[src/rtl/canxl_aes_arbiter_if.sv]
`default_nettype none
// ============================================================================
// Module   : canxl_aes_arbiter_if
// Brief    : Requester, engine and status bundle for the CAN-XL AES arbiter.
// Revision : 1.0 - initial release
// ============================================================================
interface canxl_aes_arbiter_if #(
  parameter int DATA_W = 128
);
  logic              tx_req;
  logic [DATA_W-1:0] tx_data;
  logic              tx_gnt;
  logic              tx_done;
  logic [DATA_W-1:0] tx_result;

  logic              rx_req;
  logic [DATA_W-1:0] rx_data;
  logic [DATA_W-1:0] rx_icv;
  logic              rx_gnt;
  logic              rx_done;
  logic [DATA_W-1:0] rx_result;
  logic              rx_icv_ok;

  logic              abort;
  logic              aes_enable;
  logic [DATA_W-1:0] aes_datain;
  logic [DATA_W-1:0] aes_dataout;
  logic              aes_done;
  logic              busy;
  logic              timeout_err;

  modport slave (
    input  tx_req, tx_data, rx_req, rx_data, rx_icv, abort, aes_dataout, aes_done,
    output tx_gnt, tx_done, tx_result, rx_gnt, rx_done, rx_result, rx_icv_ok,
           aes_enable, aes_datain, busy, timeout_err
  );

  modport master (
    output tx_req, tx_data, rx_req, rx_data, rx_icv, abort, aes_dataout, aes_done,
    input  tx_gnt, tx_done, tx_result, rx_gnt, rx_done, rx_result, rx_icv_ok,
           aes_enable, aes_datain, busy, timeout_err
  );
endinterface
`default_nettype wire

[src/rtl/canxl_aes_arbiter.sv]
`default_nettype none
// ============================================================================
// Module   : canxl_aes_arbiter
// Brief    : Round-robin share of one AES-128 engine between CAN-SEC TX ICV
//            generation and RX ICV verification, with watchdog and abort.
// Revision : 1.0 - initial release
// ============================================================================
module canxl_aes_arbiter #(
  parameter int DATA_W  = 128,
  parameter int TIMEOUT = 64,
  parameter int CNT_W   = 7
) (
  input  logic                  clk,
  input  logic                  g_rst_n,
  canxl_aes_arbiter_if.slave    bus
);

  localparam logic [1:0] c_IDLE = 2'd0;
  localparam logic [1:0] c_RUN  = 2'd1;
  localparam logic [1:0] c_RESP = 2'd2;
  localparam logic [1:0] c_GAP  = 2'd3;

  localparam logic c_OWN_TX = 1'b0;
  localparam logic c_OWN_RX = 1'b1;

  localparam logic [CNT_W-1:0] c_WD_LAST = CNT_W'(TIMEOUT - 1);

  logic [1:0]        state_q, state_d;
  logic              owner_q, owner_d;
  logic              last_q, last_d;
  logic [CNT_W-1:0]  wd_q, wd_d;
  logic [DATA_W-1:0] icv_q, icv_d;
  logic              en_q, en_d;
  logic [DATA_W-1:0] datain_q, datain_d;
  logic              tx_gnt_q, tx_gnt_d;
  logic              rx_gnt_q, rx_gnt_d;
  logic              tx_done_q, tx_done_d;
  logic              rx_done_q, rx_done_d;
  logic [DATA_W-1:0] tx_res_q, tx_res_d;
  logic [DATA_W-1:0] rx_res_q, rx_res_d;
  logic              ok_q, ok_d;
  logic              to_q, to_d;
  logic              w_pick_rx;

  // RX wins when alone, or on contention when TX was served last.
  assign w_pick_rx = bus.rx_req & (~bus.tx_req | (last_q == c_OWN_TX));

  always_comb begin
    state_d   = state_q;
    owner_d   = owner_q;
    last_d    = last_q;
    wd_d      = wd_q;
    icv_d     = icv_q;
    en_d      = en_q;
    datain_d  = datain_q;
    tx_gnt_d  = 1'b0;
    rx_gnt_d  = 1'b0;
    tx_done_d = 1'b0;
    rx_done_d = 1'b0;
    tx_res_d  = tx_res_q;
    rx_res_d  = rx_res_q;
    ok_d      = ok_q;
    to_d      = 1'b0;

    case (state_q)
      c_IDLE: begin
        if (bus.tx_req || bus.rx_req) begin
          owner_d = w_pick_rx;
          en_d    = 1'b1;
          wd_d    = '0;
          state_d = c_RUN;
          if (w_pick_rx) begin
            datain_d = bus.rx_data;
            icv_d    = bus.rx_icv;
            rx_gnt_d = 1'b1;
          end else begin
            datain_d = bus.tx_data;
            tx_gnt_d = 1'b1;
          end
        end
      end
      c_RUN: begin
        wd_d = wd_q + 1'b1;
        if (bus.abort) begin
          en_d    = 1'b0;
          state_d = c_GAP;
        end else if (bus.aes_done) begin
          en_d    = 1'b0;
          state_d = c_RESP;
          if (owner_q == c_OWN_RX) begin
            rx_res_d  = bus.aes_dataout;
            ok_d      = (bus.aes_dataout == icv_q);
            rx_done_d = 1'b1;
          end else begin
            tx_res_d  = bus.aes_dataout;
            tx_done_d = 1'b1;
          end
        end else if (wd_q == c_WD_LAST) begin
          // Engine hung: hand the owner a zero result so it is not left waiting.
          en_d    = 1'b0;
          to_d    = 1'b1;
          state_d = c_RESP;
          if (owner_q == c_OWN_RX) begin
            rx_res_d  = '0;
            ok_d      = 1'b0;
            rx_done_d = 1'b1;
          end else begin
            tx_res_d  = '0;
            tx_done_d = 1'b1;
          end
        end
      end
      c_RESP: begin
        last_d  = owner_q;
        state_d = c_GAP;
      end
      c_GAP: begin
        state_d = c_IDLE;
      end
      default: begin
        state_d = c_IDLE;
      end
    endcase
  end

  always_ff @(posedge clk or negedge g_rst_n) begin
    if (!g_rst_n) begin
      state_q   <= c_IDLE;
      owner_q   <= c_OWN_TX;
      last_q    <= c_OWN_TX;
      wd_q      <= '0;
      icv_q     <= '0;
      en_q      <= 1'b0;
      datain_q  <= '0;
      tx_gnt_q  <= 1'b0;
      rx_gnt_q  <= 1'b0;
      tx_done_q <= 1'b0;
      rx_done_q <= 1'b0;
      tx_res_q  <= '0;
      rx_res_q  <= '0;
      ok_q      <= 1'b0;
      to_q      <= 1'b0;
    end else begin
      state_q   <= state_d;
      owner_q   <= owner_d;
      last_q    <= last_d;
      wd_q      <= wd_d;
      icv_q     <= icv_d;
      en_q      <= en_d;
      datain_q  <= datain_d;
      tx_gnt_q  <= tx_gnt_d;
      rx_gnt_q  <= rx_gnt_d;
      tx_done_q <= tx_done_d;
      rx_done_q <= rx_done_d;
      tx_res_q  <= tx_res_d;
      rx_res_q  <= rx_res_d;
      ok_q      <= ok_d;
      to_q      <= to_d;
    end
  end

  assign bus.tx_gnt      = tx_gnt_q;
  assign bus.tx_done     = tx_done_q;
  assign bus.tx_result   = tx_res_q;
  assign bus.rx_gnt      = rx_gnt_q;
  assign bus.rx_done     = rx_done_q;
  assign bus.rx_result   = rx_res_q;
  assign bus.rx_icv_ok   = ok_q;
  assign bus.aes_enable  = en_q;
  assign bus.aes_datain  = datain_q;
  assign bus.busy        = (state_q != c_IDLE);
  assign bus.timeout_err = to_q;

endmodule
`default_nettype wire
[src/flat_wrapper.sv]
// flat-port wrapper written by rule: the top's interface ports become plain ports
module canxl_aes_arbiter_flat 
#(
  parameter int DATA_W  = 128,
  parameter int TIMEOUT = 64,
  parameter int CNT_W   = 7
)
  (clk, g_rst_n, bus_tx_req, bus_tx_data, bus_rx_req, bus_rx_data, bus_rx_icv, bus_abort, bus_aes_dataout, bus_aes_done, bus_tx_gnt, bus_tx_done, bus_tx_result, bus_rx_gnt, bus_rx_done, bus_rx_result, bus_rx_icv_ok, bus_aes_enable, bus_aes_datain, bus_busy, bus_timeout_err);
  canxl_aes_arbiter_if #(.DATA_W(DATA_W)) bus_i ();
  input  logic clk;
  input  logic g_rst_n;
  input wire logic [$bits(bus_i.tx_req)-1:0] bus_tx_req;
  input wire logic [$bits(bus_i.tx_data)-1:0] bus_tx_data;
  input wire logic [$bits(bus_i.rx_req)-1:0] bus_rx_req;
  input wire logic [$bits(bus_i.rx_data)-1:0] bus_rx_data;
  input wire logic [$bits(bus_i.rx_icv)-1:0] bus_rx_icv;
  input wire logic [$bits(bus_i.abort)-1:0] bus_abort;
  input wire logic [$bits(bus_i.aes_dataout)-1:0] bus_aes_dataout;
  input wire logic [$bits(bus_i.aes_done)-1:0] bus_aes_done;
  output wire logic [$bits(bus_i.tx_gnt)-1:0] bus_tx_gnt;
  output wire logic [$bits(bus_i.tx_done)-1:0] bus_tx_done;
  output wire logic [$bits(bus_i.tx_result)-1:0] bus_tx_result;
  output wire logic [$bits(bus_i.rx_gnt)-1:0] bus_rx_gnt;
  output wire logic [$bits(bus_i.rx_done)-1:0] bus_rx_done;
  output wire logic [$bits(bus_i.rx_result)-1:0] bus_rx_result;
  output wire logic [$bits(bus_i.rx_icv_ok)-1:0] bus_rx_icv_ok;
  output wire logic [$bits(bus_i.aes_enable)-1:0] bus_aes_enable;
  output wire logic [$bits(bus_i.aes_datain)-1:0] bus_aes_datain;
  output wire logic [$bits(bus_i.busy)-1:0] bus_busy;
  output wire logic [$bits(bus_i.timeout_err)-1:0] bus_timeout_err;
  assign bus_i.tx_req = bus_tx_req;
  assign bus_i.tx_data = bus_tx_data;
  assign bus_i.rx_req = bus_rx_req;
  assign bus_i.rx_data = bus_rx_data;
  assign bus_i.rx_icv = bus_rx_icv;
  assign bus_i.abort = bus_abort;
  assign bus_i.aes_dataout = bus_aes_dataout;
  assign bus_i.aes_done = bus_aes_done;
  assign bus_tx_gnt = bus_i.tx_gnt;
  assign bus_tx_done = bus_i.tx_done;
  assign bus_tx_result = bus_i.tx_result;
  assign bus_rx_gnt = bus_i.rx_gnt;
  assign bus_rx_done = bus_i.rx_done;
  assign bus_rx_result = bus_i.rx_result;
  assign bus_rx_icv_ok = bus_i.rx_icv_ok;
  assign bus_aes_enable = bus_i.aes_enable;
  assign bus_aes_datain = bus_i.aes_datain;
  assign bus_busy = bus_i.busy;
  assign bus_timeout_err = bus_i.timeout_err;
  canxl_aes_arbiter #(.DATA_W(DATA_W), .TIMEOUT(TIMEOUT), .CNT_W(CNT_W)) u_core (.clk(clk), .g_rst_n(g_rst_n), .bus(bus_i));
endmodule
[config.mk]
export PLATFORM = ihp-sg13g2
export DESIGN_NAME = canxl_aes_arbiter_flat
export DESIGN_NICKNAME = d
export VERILOG_FILES = /design/src/rtl/canxl_aes_arbiter_if.sv /design/src/rtl/canxl_aes_arbiter.sv /design/src/flat_wrapper.sv
export SDC_FILE = /design/constraint.sdc
export NUM_CORES = 1
export LEC_CHECK = 0
export ABC_AREA = 0
export ABC_CLOCK_PERIOD_IN_PS = 1800
export BUFFER_PORTS_ARGS = -buffer_cell sg13g2_buf_1
export CAP_MARGIN = 0
export CORE_UTILIZATION = 39
export CTS_BUF_LIST = sg13g2_buf_16
export DETAILED_ROUTE_END_ITERATION = 10
export HOLD_SLACK_MARGIN = 0.1
export PLACE_DENSITY = 0.65
export SYNTH_ARGS = -nofsm -noshare
export SYNTH_HDL_FRONTEND = slang
export SYNTH_SLANG_ARGS = --single-unit
export TNS_END_PERCENT = 20
[constraint.sdc]
create_clock -name clk -period 1.8 [get_ports clk]
set_input_delay 0.18 -clock clk [delete_from_list [all_inputs] [get_ports clk]]
set_output_delay 0.18 -clock clk [all_outputs]
set_load 0.005 [all_outputs]
* After elaboration in Yosys (flattened, before gate mapping)
Cells that the tools add are included. W data, S select, Z words.
Word-level totals: logic and storage cells 86, bits in registers 530, input port bits 518, output and inout bits 392
Operators by class: add/sub/neg operators 1, multiplexer cells 45, equality and inequality tests 7, reduce and logical (&&, ||, !) cells 12, bitwise gates (word level) 6
Operators with widths (number):
- $mux W128 | 9
- $eq A128 B128 Y1 | 1
- $mux W1 | 28
- $pmux W7 S2 | 1
- $mux W2 | 4
- $pmux W2 S4 | 1
- $reduce_and A4 Y1 | 2
- $add A7 B1 Y7 const B | 1
- $eq A7 B6 Y1 const B | 1
- $mux W7 | 1
- $reduce_and A2 Y1 | 3
- $reduce_and A3 Y1 | 2
- $reduce_bool A2 Y1 | 3
- $eq A2 B2 Y1 const B | 2
- $ne A4 B3 Y1 const B | 1
- $not A1 Y1 | 4
- $eq A2 B1 Y1 const B | 1
- $logic_not A2 Y1 | 1
- $ne A2 B1 Y1 const B | 1
- $pmux W1 S2 | 1
- $and A1 B1 Y1 | 1
- $logic_or A1 B1 Y1 | 1
- $or A1 B1 Y1 | 1

* Logic depth before layout (Yosys ltp)
Gate-level depths: netlist of run 1.
word-level depth 6, gate-level depth with buffers 11, mapped depth without buffers 6

* Worst setup path before layout of run 1
No wires, ideal clock.
path kind reg-to-reg, from register u_core.wd_q[0], to register u_core.rx_res_q[100], in the netlist u_core.bus.rx_result[100], required time 1678 ps, buffers on the path 6, period minus slack after synthesis 1461 ps, arrival time 1339 ps, library setup time 122 ps, setup slack 339 ps, cell stages (with the launch flop) 12, path through dfrbpq_1 -> buf_8 -> nand4_1 -> buf_4 -> or3_1 -> buf_2 -> nor2b_2 -> nor4_2 -> buf_8 -> buf_16 -> buf_16 -> mux2_1
Between the ends: cells in the longest elaborated chain, start to end 3
Ends and longest elaborated chain:
- start, declared | RTL line canxl_aes_arbiter.sv:31 | logic [CNT_W-1:0] wd_q, wd_d;
- start signal, assigned | RTL line canxl_aes_arbiter.sv:147 | wd_q <= wd_d;
- $eq A7 B6 Y1 | RTL line canxl_aes_arbiter.sv:98 | end else if (wd_q == c_WD_LAST) begin
- $reduce_bool A2 Y1 (no source line)
- $reduce_and A4 Y1 (no source line)
- end signal, assigned | RTL line canxl_aes_arbiter.sv:156 | rx_res_q <= rx_res_d;
- end, declared | RTL line canxl_aes_arbiter.sv:40 | logic [DATA_W-1:0] rx_res_q, rx_res_d;
No other way between the ends. A chain may end at the register's enable or synchronous reset.

* Worst setup path in the final report of run 1
from register u_core.last_q, to register u_core.datain_q[14], in the netlist u_core.bus.aes_datain[14]
Between the ends: cells in the longest elaborated chain, start to end 4
Ends and longest elaborated chain:
- start, declared | RTL line canxl_aes_arbiter.sv:30 | logic last_q, last_d;
- start signal, assigned | RTL line canxl_aes_arbiter.sv:130 | last_q <= c_OWN_TX;
- start signal, assigned | RTL line canxl_aes_arbiter.sv:146 | last_q <= last_d;
- $not A1 Y1 | RTL line canxl_aes_arbiter.sv:46 | assign w_pick_rx = bus.rx_req & (~bus.tx_req | (last_q == c_OWN_TX));
- $or A1 B1 Y1 | RTL line canxl_aes_arbiter.sv:46
- $and A1 B1 Y1 | RTL line canxl_aes_arbiter.sv:46
- $mux W128 | RTL line canxl_aes_arbiter.sv:72 | if (w_pick_rx) begin
- end signal, assigned | RTL line canxl_aes_arbiter.sv:150 | datain_q <= datain_d;
- end, declared | RTL line canxl_aes_arbiter.sv:34 | logic [DATA_W-1:0] datain_q, datain_d;
No other way between the ends.

==> qor.tcl, run 1 <==
set qor(worst_ir_drop_on_vdd_v) 0.01231
set qor(min-delay-start) {bus_rx_data[122]}
set qor(areaGrowthSynthToFinish_pct) 41.99
set qor(max_cap_viol_count) 0
set qor(violations) {fanout limit}
set qor(clock-skew-final_ns) 0.03615
set qor(hold-worst-slack_ns) 0.1377
set qor(drt.antenna.violating_nets) 0
set qor(drcViolationCount) 0
set qor(wl_um) 154800
set qor(postLayoutSetupSlackWorst_ns) 0.04580
set qor(cellPowerDensity_nw_per_um2) 792.8
set qor(timing.critical_path.slowest_stage_cell) {sg13g2_dlygate4sd3_1}
set qor(synth_seq_cells) 530
set qor(timing.hold.worst.class) {primary input to flop}
set qor(die_y_um) 368.1
set qor(core_um2) 109400
set qor(cts_htree_levels) 4
set qor(clockRootBuffer) {sg13g2_buf_16}
set qor(synth_largest_type_area_fraction_pct) 60.02
set qor(synth_area_per_cell_um2) 22.04
set qor(global_placer_s_final_weighted_congestion) 0.7361
set qor(first_global_vias) 22350
set qor(netlist_instances) 1963
set qor(die_area_um2) 135500
set qor(diodes) 0
set qor(path_common_cell) {sg13g2_buf_1}
set qor(post-synth-top-count-cell) {sg13g2_dfrbpq_1}
set qor(final-setup-viol-count) 0
set qor(drive_above_1_share_pct) 5.149
set qor(synth_nets) 2481
set qor(kind_of_launch_point_of_the_worst_setup_path) {flop}
set qor(timing_max_transition_violations_final) 0
set qor(cts_clk_pin_slew_worst_paths_ns) 0.03
set qor(avgRoutedWirePerCell_um) 43.80
set qor(tapcell.inserted) 0
set qor(worst_slew_margin_rel_pct) 82.22
set qor(cp.required_ns) 2.00
set qor(clock_sinks) 530
set qor(tightestPinTransition_ns) 0.4459
set qor(worstPathCellList) {a21oi_1 > buf_4 > buf_1 > buf_2 > buf_1 > a22oi_1 > dlygate4sd3_1 > o21ai_1}
set qor(grt_util_all_layers_pct) 14.13
set qor(critical_path.startpoint) {u_core.last_q}
set qor(drtIter0Drc) 1776
set qor(setup_tns_ns) 0
set qor(antenna_found_initial) 4
set qor(wire_length_of_the_first_global_routing_pass_um) 207800
set qor(metal2Wirelength_um) 74610
set qor(final_total_power_mw) 48.70
set qor(tritoncts) {done}
set qor(period_needed_ns) 1.754
set qor(mappedNetlistArea_um2) 43270
set qor(layout.nets) 4041
set qor(min_period_over_period_pct) 97.46
set qor(report.final.hold_viol_count) 0
set qor(wl_metal4_um) 10880
set qor(cp.arrival_ns) 1.95
set qor(metal3_wirelength_um) 69030
set qor(dpl-instance-area_um2) 50510
set qor(dr_total_vias) 22540
set qor(power.static_leakage_nw) 3574
set qor(fin_area_um2) 61430
set qor(globalRoute.totalOverflow) 0
set qor(critical_path.max_fanout) 8
set qor(cp_slowest_stage_delay_ns) 0.42
set qor(tritoncts.num_buffers) 84
set qor(yosys_warnings) 1
set qor(ys_top_cells_by_area) {sg13g2_dfrbpq_1 (60%), sg13g2_mux2_1 (15%), sg13g2_o21ai_1 (3.4%)}
set qor(cts-root-to-sink-buffers) 3
set qor(grt_setup_unrepaired) {yes}
set qor(critical_path.endpoint_type) {flop}
set qor(leading_cell_types_by_count_after_synthesis) {sg13g2_dfrbpq_1 (530), sg13g2_mux2_1 (363), sg13g2_o21ai_1 (160)}
set qor(filler_cell_count_in_the_final_layout) 5373
set qor(dp_slack_ns) -0.07460
set qor(outcome) {finished, violations left}
set qor(drt_pass1_iterations) 5
set qor(floorplan.rows) 87
set qor(crit-reg2reg-launch) {u_core.last_q}
set qor(viasPerCell) 6.375
set qor(largest_net_degree_at_the_start_of_global_routing) 17
set qor(chipWidth_um) 368.1
set qor(floorplan.io_pins) 910
set qor(post-cts-setup-buffer-count) 0
set qor(synth_cell_type_count) 29
set qor(dp_hpwl_um) 125900
set qor(clkLatencyLatePin_ns) 0.35
set qor(worst-setup-path-type) {flop to flop}
set qor(initial_utilization_pct) 39.55
set qor(pins_over_their_fanout_limit) 1
set qor(fmax_mhz) 570.1
set qor(synth.yosys.seq_area_share_pct) 60.02
set qor(netlist.top_cell.by_area) {sg13g2_dfrbpq_1}
set qor(synth-main-ff-cell) {sg13g2_dfrbpq_1}
set qor(portBuffers) 909
-- timing repair --
item | in CTS | in global routing
hold endpoints to repair | 274 | 84
setup endpoints to repair | 8 | 52
cloned | 0 | 0
gates resized for setup | 1 | 12
pin swaps | 0 | 1
hold buffers | 344 | 49
-- final cells by class --
type                    instances  area, µm²  area share [%]
multi-input cells            1253      15090           24.56
clock buffers                  98       4445           7.236
inverters                      48      261.3          0.4253
flip-flops and latches        530      25960           42.26
repair buffers               1606      15670           25.51
-- worst paths after layout --
path / endpoint / cells past startpoint / slack, ns
worst min-delay path: u_core.bus.aes_datain[122] / 3 / 0.14
worst max-delay path: u_core.bus.aes_datain[14] / 8 / 0.05
worst max register to register: u_core.bus.aes_datain[14] / 8 / 0.05
worst min register to register: u_core.bus.aes_datain[94] / 2 / 0.28
max in group asynchronous: u_core.bus.tx_result[34] / 4 / 0.77
min in group asynchronous: u_core.bus.tx_result[80] / 1 / 0.41
-- cells by family after synthesis --
logic type / synth area share (%)
flip-flops: 60.02
AND/OR/NAND/NOR: 10.46
XOR/XNOR: 1.912
AO/OA/AOI/OAI: 7.200
multiplexers: 15.22
buffers and inverters: 5.192
-- where the power goes --
part           total (mW)  switching, mW  internal, mW
Combinational        11.5           5.73          5.72
Clock                11.7           3.79          7.90
Sequential           25.6           2.25          23.3
-- state kept, by name, indices dropped and copies added (netlist names) --
name                    cells
u_core.bus.aes_datain     128
u_core.bus.aes_enable       1
u_core.bus.rx_done          1
u_core.bus.rx_gnt           1
u_core.bus.rx_icv_ok        1
u_core.bus.rx_result      128
u_core.bus.timeout_err      1
u_core.bus.tx_done          1
u_core.bus.tx_gnt           1
u_core.bus.tx_result      128
u_core.icv_q              128
u_core.last_q               1
u_core.owner_q              1
u_core.state_q              2
u_core.wd_q                 7
-- through the flow --
stage          util (%)  std cells
2_1_floorplan         -       1963
3_3_place_gp      46.16       3042
3_5_place_dp      46.17       3044
4_1_cts           55.37       3486
5_1_grt           56.16       3535
6_report          56.16       3535
-- cell usage in the layout, fill, tap and decap left out --
cell,netlist,layout
sg13g2_a21o_1,4,4
sg13g2_a21oi_1,41,41
sg13g2_a221oi_1,4,4
sg13g2_a22oi_1,109,109
sg13g2_and2_1,129,129
sg13g2_and3_1,1,1
sg13g2_and4_1,1,1
sg13g2_buf_1,73,1135
sg13g2_buf_16,20,99
sg13g2_buf_2,25,50
sg13g2_buf_4,1,13
sg13g2_buf_8,13,14
sg13g2_dfrbpq_1,530,530
sg13g2_dlygate4sd3_1,0,393
sg13g2_inv_1,48,48
sg13g2_mux2_1,363,363
sg13g2_nand2_1,156,156
sg13g2_nand2b_1,5,5
sg13g2_nand3_1,2,2
sg13g2_nand4_1,17,17
sg13g2_nor2_1,8,8
sg13g2_nor2b_1,146,146
sg13g2_nor2b_2,1,1
sg13g2_nor3_1,4,4
sg13g2_nor4_1,42,39
sg13g2_nor4_2,2,5
sg13g2_o21ai_1,160,160
sg13g2_or3_1,1,1
sg13g2_xnor2_1,7,7
sg13g2_xor2_1,50,50
-- critical path, delay by kind of cell, from the launching register on --
| kind | cells | cell delay [ns] |
|---|---|---|
| AO/OA/AOI/OAI | 3 | 0.34 |
| buffers and inverters | 5 | 1.08 |
| flip-flops | 1 | 0.19 |
-- routing by layer --
| metal | track usage, % | up-vias | share of wire (%) |
|---|---|---|---|
| Metal5 | 0.01750 | - | 0.19 |
| Metal3 | 22.88 | 1129 | 45 |
| Metal1 | - | 10410 | - |
| Metal4 | 1.445 | 36 | 7.0 |
| Metal2 | 33.26 | 10960 | 48 |
(Power assumes the default switching activity.)
==> run 2: changes to the inputs <==
--- a/config.mk
+++ b/config.mk
@@ -14,6 +14,8 @@
 export DETAILED_ROUTE_END_ITERATION = 10
 export HOLD_SLACK_MARGIN = 0.1
 export PLACE_DENSITY = 0.65
+export RECOVER_POWER = 50
+export SKIP_CTS_REPAIR_TIMING = 1
 export SYNTH_ARGS = -nofsm -noshare
 export SYNTH_HDL_FRONTEND = slang
 export SYNTH_SLANG_ARGS = --single-unit
==> qor.tcl, run 2 (synthesized netlist as in run 1, its figures left out) <==
set qor(min_period_over_period_pct) 99.36 ;# +1.9 points
set qor(chipWidth_um) 368.1 ;# unchanged
set qor(clock-skew-final_ns) 0.03485 ;# -0.001293 ns
set qor(period_needed_ns) 1.788 ;# +0.03424 ns
set qor(final-setup-viol-count) 0 ;# unchanged
set qor(areaGrowthSynthToFinish_pct) 39.67
set qor(antenna_found_initial) 4 ;# unchanged
set qor(core_um2) 109400 ;# unchanged
set qor(cts-root-to-sink-buffers) 3 ;# unchanged
set qor(largest_net_degree_at_the_start_of_global_routing) 17 ;# unchanged
set qor(violations) {fanout limit}
set qor(report.final.hold_viol_count) 0 ;# unchanged
set qor(dr_total_vias) 22440 ;# -0.43%
set qor(worst-setup-path-type) {flop to flop}
set qor(hold-worst-slack_ns) 0.08612 ;# -0.05157 ns
set qor(diodes) 0 ;# unchanged
set qor(globalRoute.totalOverflow) 0 ;# unchanged
set qor(die_area_um2) 135500 ;# unchanged
set qor(drtIter0Drc) 1876 ;# +5.6%
set qor(dp_hpwl_um) 125900 ;# unchanged
set qor(cp.arrival_ns) 2.01 ;# +0.06 ns
set qor(floorplan.io_pins) 910 ;# unchanged
set qor(cp.required_ns) 2.03 ;# +0.03 ns
set qor(critical_path.max_fanout) 8 ;# unchanged
set qor(dpl-instance-area_um2) 50510 ;# unchanged
set qor(final_common_cell) {sg13g2_buf_1}
set qor(die_y_um) 368.1 ;# unchanged
set qor(tightestPinTransition_ns) 0.3773 ;# -0.06866 ns
set qor(tritoncts.num_buffers) 84 ;# unchanged
set qor(postLayoutSetupSlackWorst_ns) 0.01156 ;# -0.03424 ns
set qor(dp_slack_ns) -0.07460 ;# unchanged
set qor(portBuffers) 909 ;# unchanged
set qor(max_cap_viol_count) 0 ;# unchanged
set qor(worst_slew_margin_rel_pct) 84.95 ;# +2.7 points
set qor(timing_max_transition_violations_final) 0 ;# unchanged
set qor(avgRoutedWirePerCell_um) 44.07 ;# +0.63%
set qor(pins_over_their_fanout_limit) 1 ;# unchanged
set qor(critical_path.endpoint_type) {flop}
set qor(power.static_leakage_nw) 3604 ;# +0.83%
set qor(clock_sinks) 530 ;# unchanged
set qor(cts_htree_levels) 4 ;# unchanged
set qor(clockRootBuffer) {sg13g2_buf_16}
set qor(outcome) {finished, violations left}
set qor(final_total_power_mw) 48.43 ;# -0.56%
set qor(initial_utilization_pct) 39.55 ;# unchanged
set qor(drive_above_1_share_pct) 4.451 ;# -0.70 points
set qor(first_global_vias) 20740 ;# -7.2%
set qor(floorplan.rows) 87 ;# unchanged
set qor(tapcell.inserted) 0 ;# unchanged
set qor(cts_clk_pin_slew_worst_paths_ns) 0.02 ;# about the same
set qor(tritoncts) {done}
set qor(grt_util_all_layers_pct) 13.51 ;# -0.62 points
set qor(cellPowerDensity_nw_per_um2) 801.4 ;# +1.1%
set qor(fmax_mhz) 559.1 ;# -1.9%
set qor(worst_ir_drop_on_vdd_v) 0.01219 ;# -0.98%
set qor(drcViolationCount) 0 ;# unchanged
set qor(drt.antenna.violating_nets) 0 ;# unchanged
set qor(fin_area_um2) 60430 ;# -1.6%
set qor(layout.nets) 3988 ;# -1.3%
set qor(layout_common_cells) {sg13g2_buf_1 (1163), sg13g2_dfrbpq_1 (530), sg13g2_mux2_1 (363), sg13g2_dlygate4sd3_1 (339), sg13g2_o21ai_1 (160)}
set qor(wl_um) 153500 ;# -0.88%
set qor(viasPerCell) 6.444 ;# +1.1%
set qor(wire_length_of_the_first_global_routing_pass_um) 196700 ;# -5.3%
set qor(kind_of_launch_point_of_the_worst_setup_path) {flop}
set qor(timing.hold.worst.class) {primary input to flop}
set qor(global_placer_s_final_weighted_congestion) 0.7361 ;# unchanged
set qor(finalCoreUtilization_pct) 55.24 ;# -0.92 points
set qor(clkLatencyLatePin_ns) 0.35 ;# about the same
set qor(drt_pass1_iterations) 5 ;# unchanged
## run 2: critical path: stages (launching register included)
cell             delay, ns
sg13g2_dfrbpq_1       0.24
sg13g2_nand4_1        0.16
sg13g2_or3_1          0.20
sg13g2_nor2b_2        0.12
sg13g2_nor4_2         0.17
sg13g2_buf_2          0.14
sg13g2_buf_8          0.10
sg13g2_buf_4          0.09
sg13g2_buf_1          0.24
sg13g2_mux2_1         0.22
## run 2: layout make-up
type                       count  area (µm²)
sequential                   530       25960
fill                        5492       48960
inverter                      48       261.3
timing repair buffer        1553       14670
multi-input combinational   1253       15090
clock buffer                  98        4445
## run 2: where the power goes
group	switching (mW)	internal [mW]	total, mW
Combinational	5.69	5.53	11.2
Clock	3.76	7.89	11.7
Sequential	2.24	23.3	25.5
Total	11.7	36.7	48.4
## run 2: stage by stage
step,setup TNS (ns),instances
after global routing,-0.03758,3482
final,0,3482
after CTS,-0.3520,3142
after floorplan,0,1963
after detailed placement,-0.5460,3044
after global placement,0,3042
## run 2: final timing paths
check / cells after the start / from / slack, ns / end
max: 9 / u_core.wd_q[0] / 0.01 / u_core.bus.rx_result[85]
min: 3 / bus_tx_data[118] / 0.09 / u_core.bus.aes_datain[118]
max reg2reg: 9 / u_core.wd_q[0] / 0.01 / u_core.bus.rx_result[85]
min reg2reg: 2 / u_core.bus.aes_datain[94] / 0.28 / u_core.bus.aes_datain[94]
max in group asynchronous: 4 / g_rst_n / 0.51 / u_core.icv_q[124]
min in group asynchronous: 1 / g_rst_n / 0.33 / u_core.bus.tx_result[80]
## run 2: per-layer routing
metal | track usage, % | up-vias | routed length (µm)
Metal1 | - | 10320 | -
Metal2 | 31.28 | 10890 | 73030
Metal3 | 22.52 | 1178 | 68630
Metal4 | 1.071 | 57 | 11320
Metal5 | 0.04500 | - | 484
==> run 3: changes to the inputs <==
--- a/config.mk
+++ b/config.mk
@@ -15,6 +15,7 @@
 export HOLD_SLACK_MARGIN = 0.1
 export PLACE_DENSITY = 0.65
 export RECOVER_POWER = 50
+export SETUP_SLACK_MARGIN = 0.02
 export SKIP_CTS_REPAIR_TIMING = 1
 export SYNTH_ARGS = -nofsm -noshare
 export SYNTH_HDL_FRONTEND = slang
==> qor.tcl, run 3 (synthesized netlist as in run 1, its figures left out) <==
set qor(cts_htree_levels) 4 ;# unchanged
set qor(layout.nets) 3988 ;# unchanged
set qor(groute.layer.metal2.usage_pct) 31.28 ;# unchanged
set qor(floorplan.io_pins) 910 ;# unchanged
set qor(cellPowerDensity_nw_per_um2) 801.2 ;# about the same
set qor(portBuffers) 909 ;# unchanged
set qor(cp.required_ns) 2.01 ;# -0.02 ns
set qor(wire_length_of_the_first_global_routing_pass_um) 196700 ;# unchanged
set qor(power.sequential.fraction_pct) 52.8 ;# about the same
set qor(timing.hold.worst.class) {primary input to flop}
set qor(drcViolationCount) 0 ;# unchanged
set qor(clockRootBuffer) {sg13g2_buf_16}
set qor(grt.metal3_usage_pct) 22.52 ;# unchanged
set qor(worst_ir_drop_on_vdd_v) 0.01226 ;# +0.57%
set qor(floorplan.rows) 87 ;# unchanged
set qor(hold-worst-slack_ns) 0.08678 ;# +0.0006532 ns
set qor(drive_above_1_share_pct) 4.538 ;# +0.086 points
set qor(areaGrowthSynthToFinish_pct) 39.70 ;# about the same
set qor(drt_pass1_iterations) 5 ;# unchanged
set qor(violations) {fanout limit}
set qor(first_global_vias) 20740 ;# unchanged
set qor(final-setup-viol-count) 0 ;# unchanged
set qor(min_period_over_period_pct) 95.36 ;# -4.0 points
set qor(wl_um) 153600 ;# about the same
set qor(period_needed_ns) 1.717 ;# -0.07194 ns
set qor(final_total_power_mw) 48.43 ;# about the same
set qor(outcome) {finished, violations left}
set qor(report.final.hold_viol_count) 0 ;# unchanged
set qor(tritoncts) {done}
set qor(globalRoute.totalOverflow) 0 ;# unchanged
set qor(pins_over_their_fanout_limit) 1 ;# unchanged
set qor(grt_util_all_layers_pct) 13.51 ;# unchanged
set qor(timing.critical_path.slowest_stage_cell) {sg13g2_dfrbpq_1}
set qor(global_placer_s_final_weighted_congestion) 0.7361 ;# unchanged
set qor(cp_slowest_stage_delay_ns) 0.22 ;# -0.02 ns
set qor(max_cap_viol_count) 0 ;# unchanged
set qor(diodes) 0 ;# unchanged
set qor(p_sw_mw) 11.69 ;# about the same
set qor(worstPathCellList) {nand4_1 > or3_1 > nor2b_2 > nor4_2 > buf_2 > buf_4 > buf_4 > buf_4 > mux2_1}
set qor(tritoncts.num_buffers) 84 ;# unchanged
set qor(cp_num_buf_inv) 4 ;# unchanged
set qor(layout_common_cells) {sg13g2_buf_1 (1162), sg13g2_dfrbpq_1 (529), sg13g2_mux2_1 (363), sg13g2_dlygate4sd3_1 (339), sg13g2_o21ai_1 (160)}
set qor(worst-setup-path-type) {flop to flop}
set qor(dr_total_vias) 22430 ;# -0.018%
set qor(fraction_of_power_consumed_by_combinational_cells_pct) 23.2 ;# about the same
set qor(critical_path.max_fanout) 8 ;# unchanged
set qor(switching_share_pct) 24.15 ;# about the same
set qor(fmax_mhz) 582.6 ;# +4.2%
set qor(critical_path.endpoint_type) {flop}
set qor(dp_hpwl_um) 125900 ;# unchanged
set qor(seqCellArea_um2) 25970 ;# about the same
set qor(die_area_um2) 135500 ;# unchanged
set qor(cp.arrival_ns) 1.93 ;# -0.08 ns
set qor(path_common_cell) {sg13g2_buf_4}
set qor(drt.antenna.violating_nets) 0 ;# unchanged
set qor(cts_clk_pin_slew_worst_paths_ns) 0.02 ;# about the same
set qor(grt_setup_unrepaired) {yes}
set qor(clock_sinks) 530 ;# unchanged
set qor(filler_cell_count_in_the_final_layout) 5489 ;# -0.055%
set qor(gr_layer_usage_metal4_pct) 1.071 ;# unchanged
set qor(tapcell.inserted) 0 ;# unchanged
set qor(final_common_cell) {sg13g2_buf_1}
set qor(clkPwrFrac_pct) 24.1 ;# about the same
set qor(power.static_leakage_nw) 3603 ;# about the same
set qor(antenna_found_initial) 4 ;# unchanged
set qor(tightestPinTransition_ns) 0.3864 ;# +0.009181 ns
set qor(avgRoutedWirePerCell_um) 44.11 ;# about the same
set qor(drtIter0Drc) 1838 ;# -2.0%
set qor(kind_of_launch_point_of_the_worst_setup_path) {flop}
set qor(core_um2) 109400 ;# unchanged
set qor(worst_slew_margin_rel_pct) 84.59 ;# -0.37 points
set qor(die_y_um) 368.1 ;# unchanged
set qor(global_route.peak_usage_layer) {Metal2}
set qor(initial_utilization_pct) 39.55 ;# unchanged
set qor(largest_net_degree_at_the_start_of_global_routing) 17 ;# unchanged
set qor(clkLatencyLatePin_ns) 0.35 ;# about the same
set qor(cts-root-to-sink-buffers) 3 ;# unchanged
set qor(viasPerCell) 6.443 ;# about the same
set qor(internal-power_mw) 36.73 ;# about the same
set qor(timing_max_transition_violations_final) 0 ;# unchanged
set qor(multi_input_comb_area_um2) 15100 ;# about the same
set qor(clock-skew-final_ns) 0.03359 ;# -0.001265 ns
set qor(finalCoreUtilization_pct) 55.26 ;# about the same
set qor(timing.critical_path.max_delay_family) {simple AND/OR/NAND/NOR gates}
set qor(chipWidth_um) 368.1 ;# unchanged
run 3: worst reg2reg max path, stage delays in order, from the launching register on:
cell	delay [ns]
sg13g2_dfrbpq_1	0.22
sg13g2_nand4_1	0.17
sg13g2_or3_1	0.20
sg13g2_nor2b_2	0.12
sg13g2_nor4_2	0.17
sg13g2_buf_2	0.12
sg13g2_buf_4	0.14
sg13g2_buf_4	0.15
sg13g2_buf_4	0.15
sg13g2_mux2_1	0.18
run 3: power by group through the flow:
stage / clock, mW / sequential, mW / combinational [mW]
finish: 11.7 / 25.6 / 11.2
floorplan: 0 / 24.9 / 5.59
detailed placement: 0 / 25.5 / 10.5
global route: 12.1 / 25.9 / 12.1
global placement: 0 / 25.4 / 10.3
CTS: 11.7 / 25.4 / 10.5
run 3: stage by stage:
| step | area [µm²] | worst slack [ns] | instances | setup TNS [ns] |
|---|---|---|---|---|
| 6_report | 60440 | 0.08349 | 3482 | 0 |
| 2_1_floorplan | 43270 | 0.3392 | 1963 | 0 |
| 4_1_cts | 54960 | -0.06250 | 3142 | -0.3520 |
| 3_3_place_gp | 50500 | 0.05006 | 3042 | 0 |
| 5_1_grt | 60440 | 0.01692 | 3482 | 0 |
| 3_5_place_dp | 50510 | -0.07460 | 3044 | -0.5460 |
run 3: layer usage:
layer	share of wire [%]	wire length, µm	up-vias
Metal2	48	73240	10910
Metal1	-	-	10320
Metal3	45	68820	1163
Metal4	7.3	11180	46
Metal5	0.23	355	-
run 3: layout make-up:
| cell class | count | share of cell area [%] |
|---|---|---|
| multi-input combinational | 1253 | 24.98 |
| inverter | 48 | 0.4323 |
| sequential | 530 | 42.96 |
| clock buffer | 98 | 7.354 |
| timing repair buffer | 1553 | 24.28 |
run 3: path summary, 6_finish.rpt:
path                                           startpoint                         end  slack (ns)  cells past startpoint
max in group asynchronous                         g_rst_n           u_core.icv_q[124]        0.50                      4
worst max-delay path                       u_core.wd_q[1]    u_core.bus.rx_result[28]        0.08                      9
worst min-delay path                     bus_tx_data[118]  u_core.bus.aes_datain[118]        0.09                      3
min in group asynchronous                         g_rst_n    u_core.bus.tx_result[80]        0.35                      1
worst max register to register             u_core.wd_q[1]    u_core.bus.rx_result[28]        0.08                      9
worst min register to register  u_core.bus.aes_datain[94]   u_core.bus.aes_datain[94]        0.28                      2
